$ cat config.mk
export PLATFORM = ihp-sg13g2
export DESIGN_NAME = mem_access_unit
export DESIGN_NICKNAME = d
export VERILOG_FILES = /design/src/rtl/mem_access_unit.sv
export SDC_FILE = /design/constraint.sdc
export NUM_CORES = 1
export LEC_CHECK = 0
export ABC_CLOCK_PERIOD_IN_PS = 2800
export BUFFER_PORTS_ARGS = -buffer_cell sg13g2_buf_1
export CAP_MARGIN = 5
export CORE_MARGIN = 24
export CORE_UTILIZATION = 54
export CTS_CLUSTER_DIAMETER = 100
export DETAILED_ROUTE_END_ITERATION = 6
export PLACE_DENSITY_LB_ADDON = 0.08
export SYNTH_ARGS = -nofsm -noshare
export SYNTH_HDL_FRONTEND = slang
export SYNTH_SLANG_ARGS = --single-unit
$ cat constraint.sdc
create_clock -name clock -period 2.8 [get_ports clock]
set_input_delay 0.42 -clock clock [delete_from_list [all_inputs] [get_ports clock]]
set_output_delay 0.42 -clock clock [all_outputs]
set_load 0.05 [all_outputs]
$ cat src/rtl/mem_access_unit.sv
// Memory-stage load/store unit: runs one req/ack data-bus transaction per access and stalls the pipeline until it completes.
// Optional bus timeout watchdog is compiled in when MEM_TIMEOUT_EN is defined.
//
// state | meaning
// ------+-----------------------------------------------------------------
// IDLE  | waiting for a load/store from EX/MEM
// BUSY  | bus_req held high, waiting for bus_ack (or timeout)
// DONE  | one unstalled cycle so the instruction advances into MEM/WB
module mem_access_unit #(
   parameter int unsigned ADDR_W         = 64,
   parameter int unsigned DATA_W         = 64,
   parameter int unsigned TIMEOUT_CYCLES = 255
) (
   input  logic              clock,
   input  logic              reset,
   input  logic              mem_read,
   input  logic              mem_write,
   input  logic [ADDR_W-1:0] address,
   input  logic [DATA_W-1:0] write_data,
   output logic [DATA_W-1:0] read_data,
   output logic              stall,
   output logic              align_fault,
   output logic              bus_fault,
   output logic              bus_req,
   output logic              bus_we,
   output logic [ADDR_W-1:0] bus_addr,
   output logic [DATA_W-1:0] bus_wdata,
   input  logic [DATA_W-1:0] bus_rdata,
   input  logic              bus_ack
);

   if (DATA_W != 64 || TIMEOUT_CYCLES == 0) begin : g_param_check
      $error("mem_access_unit: DATA_W must be 64 and TIMEOUT_CYCLES nonzero");
   end

   typedef enum logic [1:0] {
      IDLE = 2'd0,
      BUSY = 2'd1,
      DONE = 2'd2
   } state_t;

   state_t state, state_nxt;

   logic request;
   logic aligned;
   logic timeout;

   assign request = mem_read | mem_write;
   assign aligned = (address[2:0] == 3'b000);

`ifdef MEM_TIMEOUT_EN
   localparam int CNT_W = ($clog2(TIMEOUT_CYCLES + 1) > 8) ? $clog2(TIMEOUT_CYCLES + 1) : 8;

   logic [CNT_W-1:0] busy_cnt;

   // Counter holds the number of BUSY cycles already spent without ack.
   always_ff @(posedge clock) begin
      if (reset) begin
         busy_cnt <= '0;
      end else if (state != BUSY) begin
         busy_cnt <= '0;
      end else if (!bus_ack) begin
         busy_cnt <= busy_cnt + CNT_W'(1);
      end
   end

   assign timeout = (state == BUSY) && !bus_ack && (busy_cnt == CNT_W'(TIMEOUT_CYCLES - 1));

   always_ff @(posedge clock) begin
      if (reset) begin
         bus_fault <= 1'b0;
      end else if (timeout) begin
         bus_fault <= 1'b1;
      end
   end
`else
   assign timeout   = 1'b0;
   assign bus_fault = 1'b0;
`endif

   always_ff @(posedge clock) begin
      if (reset) begin
         state <= IDLE;
      end else begin
         state <= state_nxt;
      end
   end

   always_comb begin
      state_nxt = state;
      case (state)
         IDLE: begin
            if (request) begin
               state_nxt = aligned ? BUSY : DONE;
            end
         end
         BUSY: begin
            if (bus_ack || timeout) begin
               state_nxt = DONE;
            end
         end
         DONE:    state_nxt = IDLE;
         default: state_nxt = IDLE;
      endcase
   end

   always_comb begin
      stall = 1'b0;
      if ((state == IDLE && request && aligned) || state == BUSY) begin
         stall = 1'b1;
      end
   end

   // Bus-side registers and the load result; requests seen in DONE are deliberately dropped.
   always_ff @(posedge clock) begin
      if (reset) begin
         read_data   <= '0;
         bus_req     <= 1'b0;
         bus_we      <= 1'b0;
         bus_addr    <= '0;
         bus_wdata   <= '0;
         align_fault <= 1'b0;
      end else begin
         align_fault <= 1'b0;
         case (state)
            IDLE: begin
               if (request) begin
                  if (aligned) begin
                     bus_req   <= 1'b1;
                     bus_we    <= mem_write;
                     bus_addr  <= address;
                     bus_wdata <= write_data;
                  end else begin
                     align_fault <= 1'b1;
                     read_data   <= '0;
                  end
               end
            end
            BUSY: begin
               if (bus_ack) begin
                  bus_req <= 1'b0;
                  if (!bus_we) begin
                     read_data <= bus_rdata;
                  end
               end else if (timeout) begin
                  bus_req   <= 1'b0;
                  read_data <= '0;
               end
            end
            default: ;
         endcase
      end
   end

endmodule
$ cat ihp-sg13g2_excerpts/config.mk
# Excerpt of ihp-sg13g2/config.mk
# A value set with ?= is a default, which the design's own settings replace.
export DONT_USE_CELLS += \
sg13g2_lgcp_1 \
sg13g2_sighold \
sg13g2_slgcp_1 \
sg13g2_dfrbp_2
export IO_PLACER_V ?= Metal2
export IO_PLACER_H ?= Metal3
export MIN_ROUTING_LAYER    ?= Metal2
export MAX_ROUTING_LAYER    ?= Metal5
$ cat ihp-sg13g2_excerpts/tech.lef
# Excerpt of ihp-sg13g2/lef/sg13g2_tech.lef
LAYER Metal2
  TYPE ROUTING ;
  DIRECTION VERTICAL ;
  PITCH 0.48 ;
  WIDTH 0.20 ;
END Metal2
LAYER Metal3
  TYPE ROUTING ;
  DIRECTION HORIZONTAL ;
  PITCH 0.42 ;
  WIDTH 0.20 ;
END Metal3
LAYER Metal4
  TYPE ROUTING ;
  DIRECTION VERTICAL ;
  PITCH 0.48 ;
  WIDTH 0.20 ;
END Metal4
LAYER Metal5
  TYPE ROUTING ;
  DIRECTION HORIZONTAL ;
  PITCH 0.42 ;
  WIDTH 0.20 ;
END Metal5
# Excerpt of ihp-sg13g2/lef/sg13g2_stdcell.lef
SITE CoreSite
  CLASS CORE ;
  SIZE 0.48 BY 3.78 ;
END CoreSite
$ cat ihp-sg13g2_excerpts/setRC.tcl
# Excerpt of ihp-sg13g2/setRC.tcl
# Resistance in kohm and capacitance in pF, per um of wire. Final timing uses extracted values instead.
set_layer_rc -layer Metal2 -resistance 2.53519E-03 -capacitance 1.69121E-04
set_layer_rc -layer Metal3 -resistance 1.54329E-03 -capacitance 1.82832E-04
set_layer_rc -layer Metal4 -resistance 6.31424E-04 -capacitance 1.66454E-04
set_layer_rc -layer Metal5 -resistance 6.84051E-04 -capacitance 8.57431E-05
set_wire_rc -signal -resistance 2.07259E-03 -capacitance 1.73072E-04
set_wire_rc -clock -resistance 2.48603E-03 -capacitance 1.44812E-04
$ cat ihp-sg13g2_excerpts/cells.lib
/* Excerpt of the cell library that the flow read, with its values unchanged. Cells: for some kinds
   of gate, the type with the most instances after synthesis of the first run. Some cells of the
   worst setup path after synthesis of the first run are included. Some of that path's arcs have
   their delay table, in full. Everything else is left out. */
/* ihp-sg13g2/lib/sg13g2_stdcell_typ_1p20V_25C.lib */
library (sg13g2_stdcell_typ_1p20V_25C) {
  delay_model : table_lookup;
  capacitive_load_unit (1,pf);
  leakage_power_unit : "1pW";
  time_unit : "1ns";
  voltage_unit : "1V";
  nom_temperature : 25;
  nom_voltage : 1.2;
  operating_conditions (sg13g2_stdcell_typ_1p20V_25C) {
    process : 1;
    temperature : 25;
    voltage : 1.2;
  }
  lu_table_template (TIMING_DELAY_7x7ds1) {
    variable_1 : input_net_transition;
    variable_2 : total_output_net_capacitance;
  }
  cell (sg13g2_a21oi_1) {
    area : 9.072;
    cell_leakage_power : 114.477;
    pin (Y) {
      direction : "output";
      function : "!((A1*A2)+B1)";
      timing () {
        related_pin : "A2";
        timing_sense : negative_unate;
        timing_type : combinational;
        cell_rise (TIMING_DELAY_7x7ds1) {
          index_1 ("0.0186, 0.0966, 0.174, 0.3294, 0.6408, 1.263, 2.5074");
          index_2 ("0.001, 0.0234, 0.039, 0.0648, 0.108, 0.18, 0.3");
          values ( \
            "0.0549455, 0.186451, 0.276798, 0.42621, 0.675843, 1.09195, 1.7847", \
            "0.0831245, 0.219637, 0.310125, 0.459486, 0.709508, 1.12567, 1.81979", \
            "0.100136, 0.247476, 0.338835, 0.488364, 0.738427, 1.15533, 1.84734", \
            "0.12236, 0.296557, 0.393826, 0.546295, 0.796906, 1.21322, 1.90683", \
            "0.149599, 0.375366, 0.487611, 0.654506, 0.914106, 1.33362, 2.02739", \
            "0.180584, 0.486707, 0.627909, 0.826543, 1.11728, 1.56075, 2.26428", \
            "0.221985, 0.635455, 0.826465, 1.08257, 1.43728, 1.94731, 2.70578" \
          );
        }
      }
    }
    pin (A1) {
      direction : "input";
      capacitance : 0.00301392;
      rise_capacitance : 0.00298592;
      fall_capacitance : 0.00304192;
    }
    pin (A2) {
      direction : "input";
      capacitance : 0.00304949;
      rise_capacitance : 0.00309582;
      fall_capacitance : 0.00300316;
    }
    pin (B1) {
      direction : "input";
      capacitance : 0.00287829;
      rise_capacitance : 0.0029488;
      fall_capacitance : 0.00280779;
    }
  }
  cell (sg13g2_dfrbpq_1) {
    area : 48.9888;
    cell_leakage_power : 510.516;
    pin (Q) {
      direction : "output";
      function : "IQ";
    }
    pin (CLK) {
      direction : "input";
      capacitance : 0.00276968;
      rise_capacitance : 0.00296935;
      fall_capacitance : 0.00253673;
    }
    pin (D) {
      direction : "input";
      capacitance : 0.00141962;
      rise_capacitance : 0.00140953;
      fall_capacitance : 0.00142972;
    }
    pin (RESET_B) {
      direction : "input";
      capacitance : 0.00508666;
      rise_capacitance : 0.00509659;
      fall_capacitance : 0.00507838;
    }
    ff (IQ,IQN) {
      clear : "RESET_B'";
      clocked_on : "CLK";
      next_state : "D";
    }
  }
  cell (sg13g2_nand2_1) {
    area : 7.2576;
    cell_leakage_power : 81.2456;
    pin (Y) {
      direction : "output";
      function : "!(A*B)";
      timing () {
        related_pin : "A";
        timing_sense : negative_unate;
        timing_type : combinational;
        cell_fall (TIMING_DELAY_7x7ds1) {
          index_1 ("0.0186, 0.0966, 0.174, 0.3294, 0.6408, 1.263, 2.5074");
          index_2 ("0.001, 0.0234, 0.039, 0.0648, 0.108, 0.18, 0.3");
          values ( \
            "0.0301493, 0.124142, 0.187883, 0.29313, 0.469409, 0.762919, 1.25192", \
            "0.0529312, 0.165599, 0.230177, 0.335584, 0.511926, 0.805905, 1.2946", \
            "0.0657727, 0.201198, 0.27019, 0.377409, 0.55381, 0.84744, 1.33675", \
            "0.083334, 0.257155, 0.338092, 0.455491, 0.636576, 0.930417, 1.41947", \
            "0.108238, 0.339725, 0.442995, 0.58445, 0.789091, 1.09727, 1.58804", \
            "0.142924, 0.458353, 0.594399, 0.778627, 1.03151, 1.38982, 1.91688", \
            "0.191579, 0.617376, 0.80621, 1.05328, 1.38733, 1.84044, 2.47157" \
          );
        }
      }
    }
    pin (A) {
      direction : "input";
      capacitance : 0.00288593;
      rise_capacitance : 0.00292764;
      fall_capacitance : 0.00284422;
    }
    pin (B) {
      direction : "input";
      capacitance : 0.00297812;
      rise_capacitance : 0.00309603;
      fall_capacitance : 0.0028602;
    }
  }
}
Cells and area after synthesis of the first run, for the excerpt's cell types
cells by type
  cell              number  total area (um2)
  nand2_1           212     1538.6
  dfrbpq_1          197     9650.8
  a21oi_1           87      789.3
  other types (23)  366     4693.8
  all cells         862     16672.5

Cell delays on the worst setup path before layout of the first run
No wires, ideal clock.

start of the path
  path kind = input -> output
  input arrival = 0.4200 ns

arc by arc
  cell     pins   edges       input transition (ns)  fanout  load capacitance (pF)  arc delay (ns)
  nor3_2   A->Y   fall->rise  0.0000                 6       0.0198                 0.1474
  nand2_1  A->Y   rise->fall  0.1567                 2       0.0058                 0.0911
  a21oi_1  A2->Y  fall->rise  0.0689                 1       0.0500                 0.3620

at the end point
  arrival time = 1.0205 ns
  required time = 2.3800 ns
  setup slack = 1.3595 ns

==> flow_summary.json, run 1 <==
{
  "rsz0062_at_grt": "no",
  "drtPass1Iterations": 4,
  "setup_viol": 0,
  "synth_ff_type": "dfrbpq_1",
  "n_fill_cell": 1416,
  "synth.top_cell.area_share": 0.5788,
  "grt_max_degree": 17,
  "final_common_cell": "buf_1",
  "htree_num_levels": 5,
  "min_period_ps": 1602,
  "metal3_usage": 0.1798,
  "drv_fanout": 1,
  "setup_ws_ps": 1198,
  "clk_pin_slew_ps": 30,
  "final_util": 0.7387,
  "clockRootBuffer": "buf_8",
  "drc": 0,
  "final_cell_mix": "buf_1, nand2_1, dfrbpq_1, tiehi, a21oi_1",
  "nets": 1726,
  "n_tap_cell": 0,
  "via_per_inst": 4.900,
  "io_buffer_count": 392,
  "dr_wl_metal4_um": 1160,
  "grt_pass1_vias": 8082,
  "fp.dieH_um": 223.7,
  "cts_tree": "done",
  "core_sq_um": 29880,
  "die_area_sq_um": 50050,
  "crit_fanout": 6,
  "netlist_top_cells_area": "dfrbpq_1, nand2_1, mux2_1, a21oi_1, and2_1",
  "max_cap_viol_count": 0,
  "clock_power_share": 0.369,
  "cts.path.max_buffers": 3,
  "regArea_sq_um": 9651,
  "sequentialPowerShare": 0.567,
  "n_antenna_cell": 0,
  "netlist_instances": 862,
  "via_count": 7507,
  "rows": 45,
  "top_usage_layer": "Metal2",
  "crit_type": "in -> out",
  "switching_share": 0.1664,
  "gp_congestion": 0.6221,
  "combPwrFrac": 0.064,
  "multi_input_area_sq_um": 5926,
  "antenna_found_initial": 0,
  "syn2layout_area_growth_pct": 32.41,
  "slew_headroom": 0.8794,
  "ant_nets": 0,
  "finalCritPeriodShare": 0.5722,
  "grt-ovfl-total": 0,
  "metal3_length_um": 19250,
  "fin_setup_tns_ps": 0,
  "worstMarginPinSlew_ps": 302.4,
  "synth-seq-cells": 197,
  "arrival_ps": 1180,
  "use_metal2": 0.2636,
  "p_per_area_nw_per_um2": 311.8,
  "intPower_w": 0.005736,
  "drt_iter0_markers": 355,
  "use_metal4": 0.002593,
  "dp.cells": 1478,
  "start_util": 0.5579,
  "grt_pass1_wl_um": 61090,
  "cts_setup_buffers": 0,
  "synth.avg_cell_area_sq_um": 19.34,
  "synth_area_sq_um": 16670,
  "cp-end-kind": "primary output",
  "hold_path.class": "in -> reg",
  "p_leak_nw": 597.9,
  "vdd_ir_drop_max_v": 0.003880,
  "wl_per_cell_um": 27.31,
  "maxSlewViolCount": 0,
  "die_width_um": 223.7,
  "final_hold_viol_count": 0,
  "power_switching_w": 0.001145,
  "synth_cell_type_count": 26,
  "yosysWarnings": 1,
  "holdBufCountCts": 0,
  "drive_gt1_frac": 0.08812,
  "status": "finished, violations left",
  "grt_usage": 0.1093,
  "hpwl_um": 35610,
  "dp_slack_ps": 881.4,
  "clock_skew_ps": 7.172,
  "yosysTopAreaCell": "dfrbpq_1",
  "violations": "fanout limit",
  "clkSinkCount": 197,
  "worstSkewPairLatency_ps": 370,
  "num_io_pins": 394,
  "drt_wl_total_um": 41840,
  "fmax_mhz": 624.2,
  "final_cells": 1532,
  "yosysSeqAreaShare": 0.5788,
  "setup.worst_path.start_class": "primary input",
  "cp.required_ps": 2380,
  "cts-resized-gates": 0,
  "wl_metal2_um": 21430,
  "numCtsBuffers": 49
}
==> cells in the mapped netlist (6+ instances only) <==
library cell and count:
mux2_1 65, buf_8 20, a21oi_1 87, buf_1 18, and2_1 68, a21oi_2 40
nor2b_1 65, dfrbpq_1 197, nand2_2 40, nor2_1 9, buf_16 6, buf_2 19
nand2_1 212
==> worst paths after layout <==
kind                                endpoint  cells after the start                     start  slack [ps]
setup reg to reg  read_data[26]$_SDFFE_PP0P_                      7     state[0]$_SDFFE_PP0P_        1230
hold reg to reg     bus_addr[0]$_SDFFE_PP0P_                      1  bus_addr[0]$_SDFFE_PP0P_         270
setup / recovery                       stall                      5                address[0]        1200
hold / removal     bus_wdata[1]$_SDFFE_PP0P_                      3             write_data[1]         210
==> layout make-up <==
class	instances	area share
clock buffers	49	0.06814
clock inverters	5	0.001233
inverters	1	0.0002466
multi-input cells	597	0.2684
flip-flops and latches	197	0.4372
tie cells	198	0.06509
repair buffers	485	0.1597
==> logic make-up after synthesis <==
| logic type | synth area share |
|---|---|
| AO/OA/AOI/OAI | 0.08281 |
| buffers and inverters | 0.06486 |
| flip-flops | 0.5788 |
| multiplexers | 0.07074 |
| other | 0.0008706 |
| AND/OR/NAND/NOR | 0.2019 |
==> registers in the layout, summed over array words and instances, names as in the netlist <==
signal       count
read_data       64
bus_wdata       64
bus_req          1
bus_we           1
state            2
align_fault      1
bus_addr        64
==> worst max-delay path, cell delays in order <==
cell     delay, ps
buf_1           60
nor3_2         230
nand2_1        120
a21oi_1        100
buf_1          250
==> per-layer routing <==
| layer | share of wire | up-vias |
|---|---|---|
| Metal1 | - | 4081 |
| Metal2 | 0.51 | 3308 |
| Metal3 | 0.46 | 118 |
| Metal4 | 0.028 | 0 |
| Metal5 | 0 | - |
==> through the flow <==
step | hold WS (ps) | area (sq um) | power, W
floorplan | 326.9 | 18100 | 0.004265
global placement | 263.0 | 20540 | 0.004365
detailed placement | 265.2 | 20540 | 0.004370
CTS | 190.1 | 22080 | 0.006908
global route | 188.7 | 22080 | 0.007071
finish | 214.3 | 22080 | 0.006882
==> power by group through the flow <==
stage	logic, W	clock network (W)	registers [W]
2_1_floorplan	0.000248	0	0.00402
3_3_place_gp	0.000431	0	0.00393
3_5_place_dp	0.000435	0	0.00393
4_1_cts	0.000436	0.00257	0.00390
5_1_grt	0.000477	0.00269	0.00390
6_report	0.000438	0.00254	0.00390
Note: power is estimated with default switching activity, not from simulation.
==> run 2: changes to the inputs <==
--- a/config.mk
+++ b/config.mk
@@ -5,11 +5,11 @@
 export SDC_FILE = /design/constraint.sdc
 export NUM_CORES = 1
 export LEC_CHECK = 0
-export ABC_CLOCK_PERIOD_IN_PS = 2800
+export ABC_CLOCK_PERIOD_IN_PS = 1610
 export BUFFER_PORTS_ARGS = -buffer_cell sg13g2_buf_1
 export CAP_MARGIN = 5
 export CORE_MARGIN = 24
-export CORE_UTILIZATION = 54
+export CORE_UTILIZATION = 50
 export CTS_CLUSTER_DIAMETER = 100
 export DETAILED_ROUTE_END_ITERATION = 6
 export PLACE_DENSITY_LB_ADDON = 0.08
==> constraint.sdc (replaced) <==
create_clock -name clock -period 1.61 [get_ports clock]
set_input_delay 0.2415 -clock clock [delete_from_list [all_inputs] [get_ports clock]]
set_output_delay 0.2415 -clock clock [all_outputs]
set_load 0.05 [all_outputs]
==> flow_summary.json, run 2 (synthesis gave the netlist of run 1 again) <==
{
  "status": "finished, violations left",
  "violations": "fanout limit",
  "fin_setup_tns_ps": 0,
  "rr_endpoint": "bus_addr[43]$_SDFFE_PP0P_",
  "finalCritPeriodShare": 0.8628,
  "slew_headroom": 0.8905,
  "arrival_ps": 1630,
  "dp.cells": 1497,
  "n_fill_cell": 1623,
  "grt_usage": 0.1037,
  "die_area_sq_um": 53180,
  "regToRegStartpoint": "state[1]$_SDFFE_PP0P_",
  "top_regs": "bus_addr x64, bus_wdata x64, read_data x64",
  "cts.path.max_buffers": 3,
  "drtPass1Iterations": 5,
  "wl_metal2_um": 21770,
  "final_common_cell": "buf_1",
  "cts_tree": "done",
  "drive_gt1_frac": 0.09794,
  "grt_pass1_vias": 8218,
  "core_sq_um": 32410,
  "clkSinkCount": 197,
  "holdCritStartpoint": "write_data[32]",
  "vdd_ir_drop_max_v": 0.01193,
  "ant_nets": 0,
  "cp.required_ps": 1850,
  "numCtsBuffers": 49,
  "gp_congestion": 0.6027,
  "rsz0062_at_grt": "no",
  "dr_wl_metal4_um": 888,
  "via_per_inst": 4.912,
  "clock_skew_ps": 5.896,
  "setup_viol": 0,
  "r2r_cells": 8,
  "worstSkewPairLatency_ps": 370,
  "hold-path-cell-count": 3,
  "die_width_um": 230.6,
  "final_hold_viol_count": 0,
  "num_io_pins": 394,
  "rows": 47,
  "fmax_mhz": 719.9,
  "clk_pin_slew_ps": 30,
  "final_cell_mix": "buf_1, nand2_1, dfrbpq_1, tiehi, a21oi_1",
  "hold_path.class": "in -> reg",
  "grt_pass1_wl_um": 61690,
  "metal3_length_um": 19660,
  "max_cap_viol_count": 0,
  "min_period_ps": 1389,
  "grt-ovfl-total": 0,
  "htree_num_levels": 5,
  "hpwl_um": 35810,
  "min_to": "bus_wdata[32]$_SDFFE_PP0P_",
  "fp.dieH_um": 230.6,
  "drt_wl_total_um": 42320,
  "p_per_area_nw_per_um2": 537.4,
  "start_util": 0.5145,
  "cp-end-kind": "flop",
  "n_tap_cell": 0,
  "syn2layout_area_growth_pct": 34.17,
  "nets": 1746,
  "final_cells": 1552,
  "crit_fanout": 8,
  "n_antenna_cell": 0,
  "grt_max_degree": 17,
  "final_util": 0.6903,
  "routed.top_layer": "Metal4",
  "setup.worst_path.start_class": "flop",
  "antenna_found_initial": 0,
  "worstMarginPinSlew_ps": 274.5,
  "via_count": 7624,
  "drt_iter0_markers": 325,
  "cts_setup_buffers": 0,
  "drc": 0,
  "maxSlewViolCount": 0,
  "wl_per_cell_um": 27.27,
  "crit_type": "reg -> reg",
  "io_buffer_count": 392,
  "clockRootBuffer": "buf_8",
  "rrSetupSlack_ps": 220,
  "drv_fanout": 1,
  "p_leak_nw": 741.0
}
## run 2: worst max-delay path, stage by stage (launching register included)
cell	delay (ps)
dfrbpq_1	230
nor2_1	150
and3_2	250
buf_8	120
buf_8	70
buf_1	210
buf_1	130
nand2_2	60
a21oi_2	50
## run 2: final cells by class
cell class                      instances  area [sq um]  area share
Sequential cell                       197          9651      0.4314
Multi-Input combinational cell        597          5926      0.2649
Timing Repair Buffer                  505          3819      0.1707
Clock buffer                           49          1504     0.06724
Tie cell                              198          1437     0.06424
Clock inverter                          5         27.22    0.001217
Inverter                                1         5.443   0.0002433
## run 2: repair_timing
item / CTS / global route
endpoints found under the hold margin: 0 / 1
hold buffers: 0 / 1
gates resized for setup: 0 / 0
## run 2: worst max-delay path by stage
stage | from | end | slack (ps) | depth (start not counted)
after floorplan | address[0] | stall | 530 | 3
after global placement | address[0] | read_data[49]$_SDFFE_PP0P_ | 140 | 7
after detailed placement | address[0] | bus_addr[43]$_SDFFE_PP0P_ | 40 | 9
after CTS | state[1]$_SDFFE_PP0P_ | bus_addr[43]$_SDFFE_PP0P_ | 220 | 8
after global routing | state[1]$_SDFFE_PP0P_ | bus_addr[44]$_SDFFE_PP0P_ | 150 | 8
final | state[1]$_SDFFE_PP0P_ | bus_addr[43]$_SDFFE_PP0P_ | 220 | 8
## run 2: per-layer routing
metal | GRT usage | vias up
Metal5 | 0 | -
Metal4 | 0.0008854 | 0
Metal3 | 0.1720 | 115
Metal2 | 0.2498 | 3377
Metal1 | - | 4132
## run 2: metrics by stage
step,instance area [sq um],hold WS [ps],total power (W),setup WS (ps)
floorplan,18100,326.9,0.007417,526.5
global placement,20810,261.8,0.007624,135.3
detailed placement,20820,264.4,0.007634,38.63
CTS,22350,7.605,0.01206,220.4
global route,22370,5.648,0.01235,146.4
finish,22370,33.13,0.01202,220.8
## run 2: power breakdown
group          internal [W]  total (W)  switching [W]
clock               0.00296    0.00444        0.00148
sequential          0.00675    0.00678      0.0000314
combinational      0.000296   0.000799       0.000503
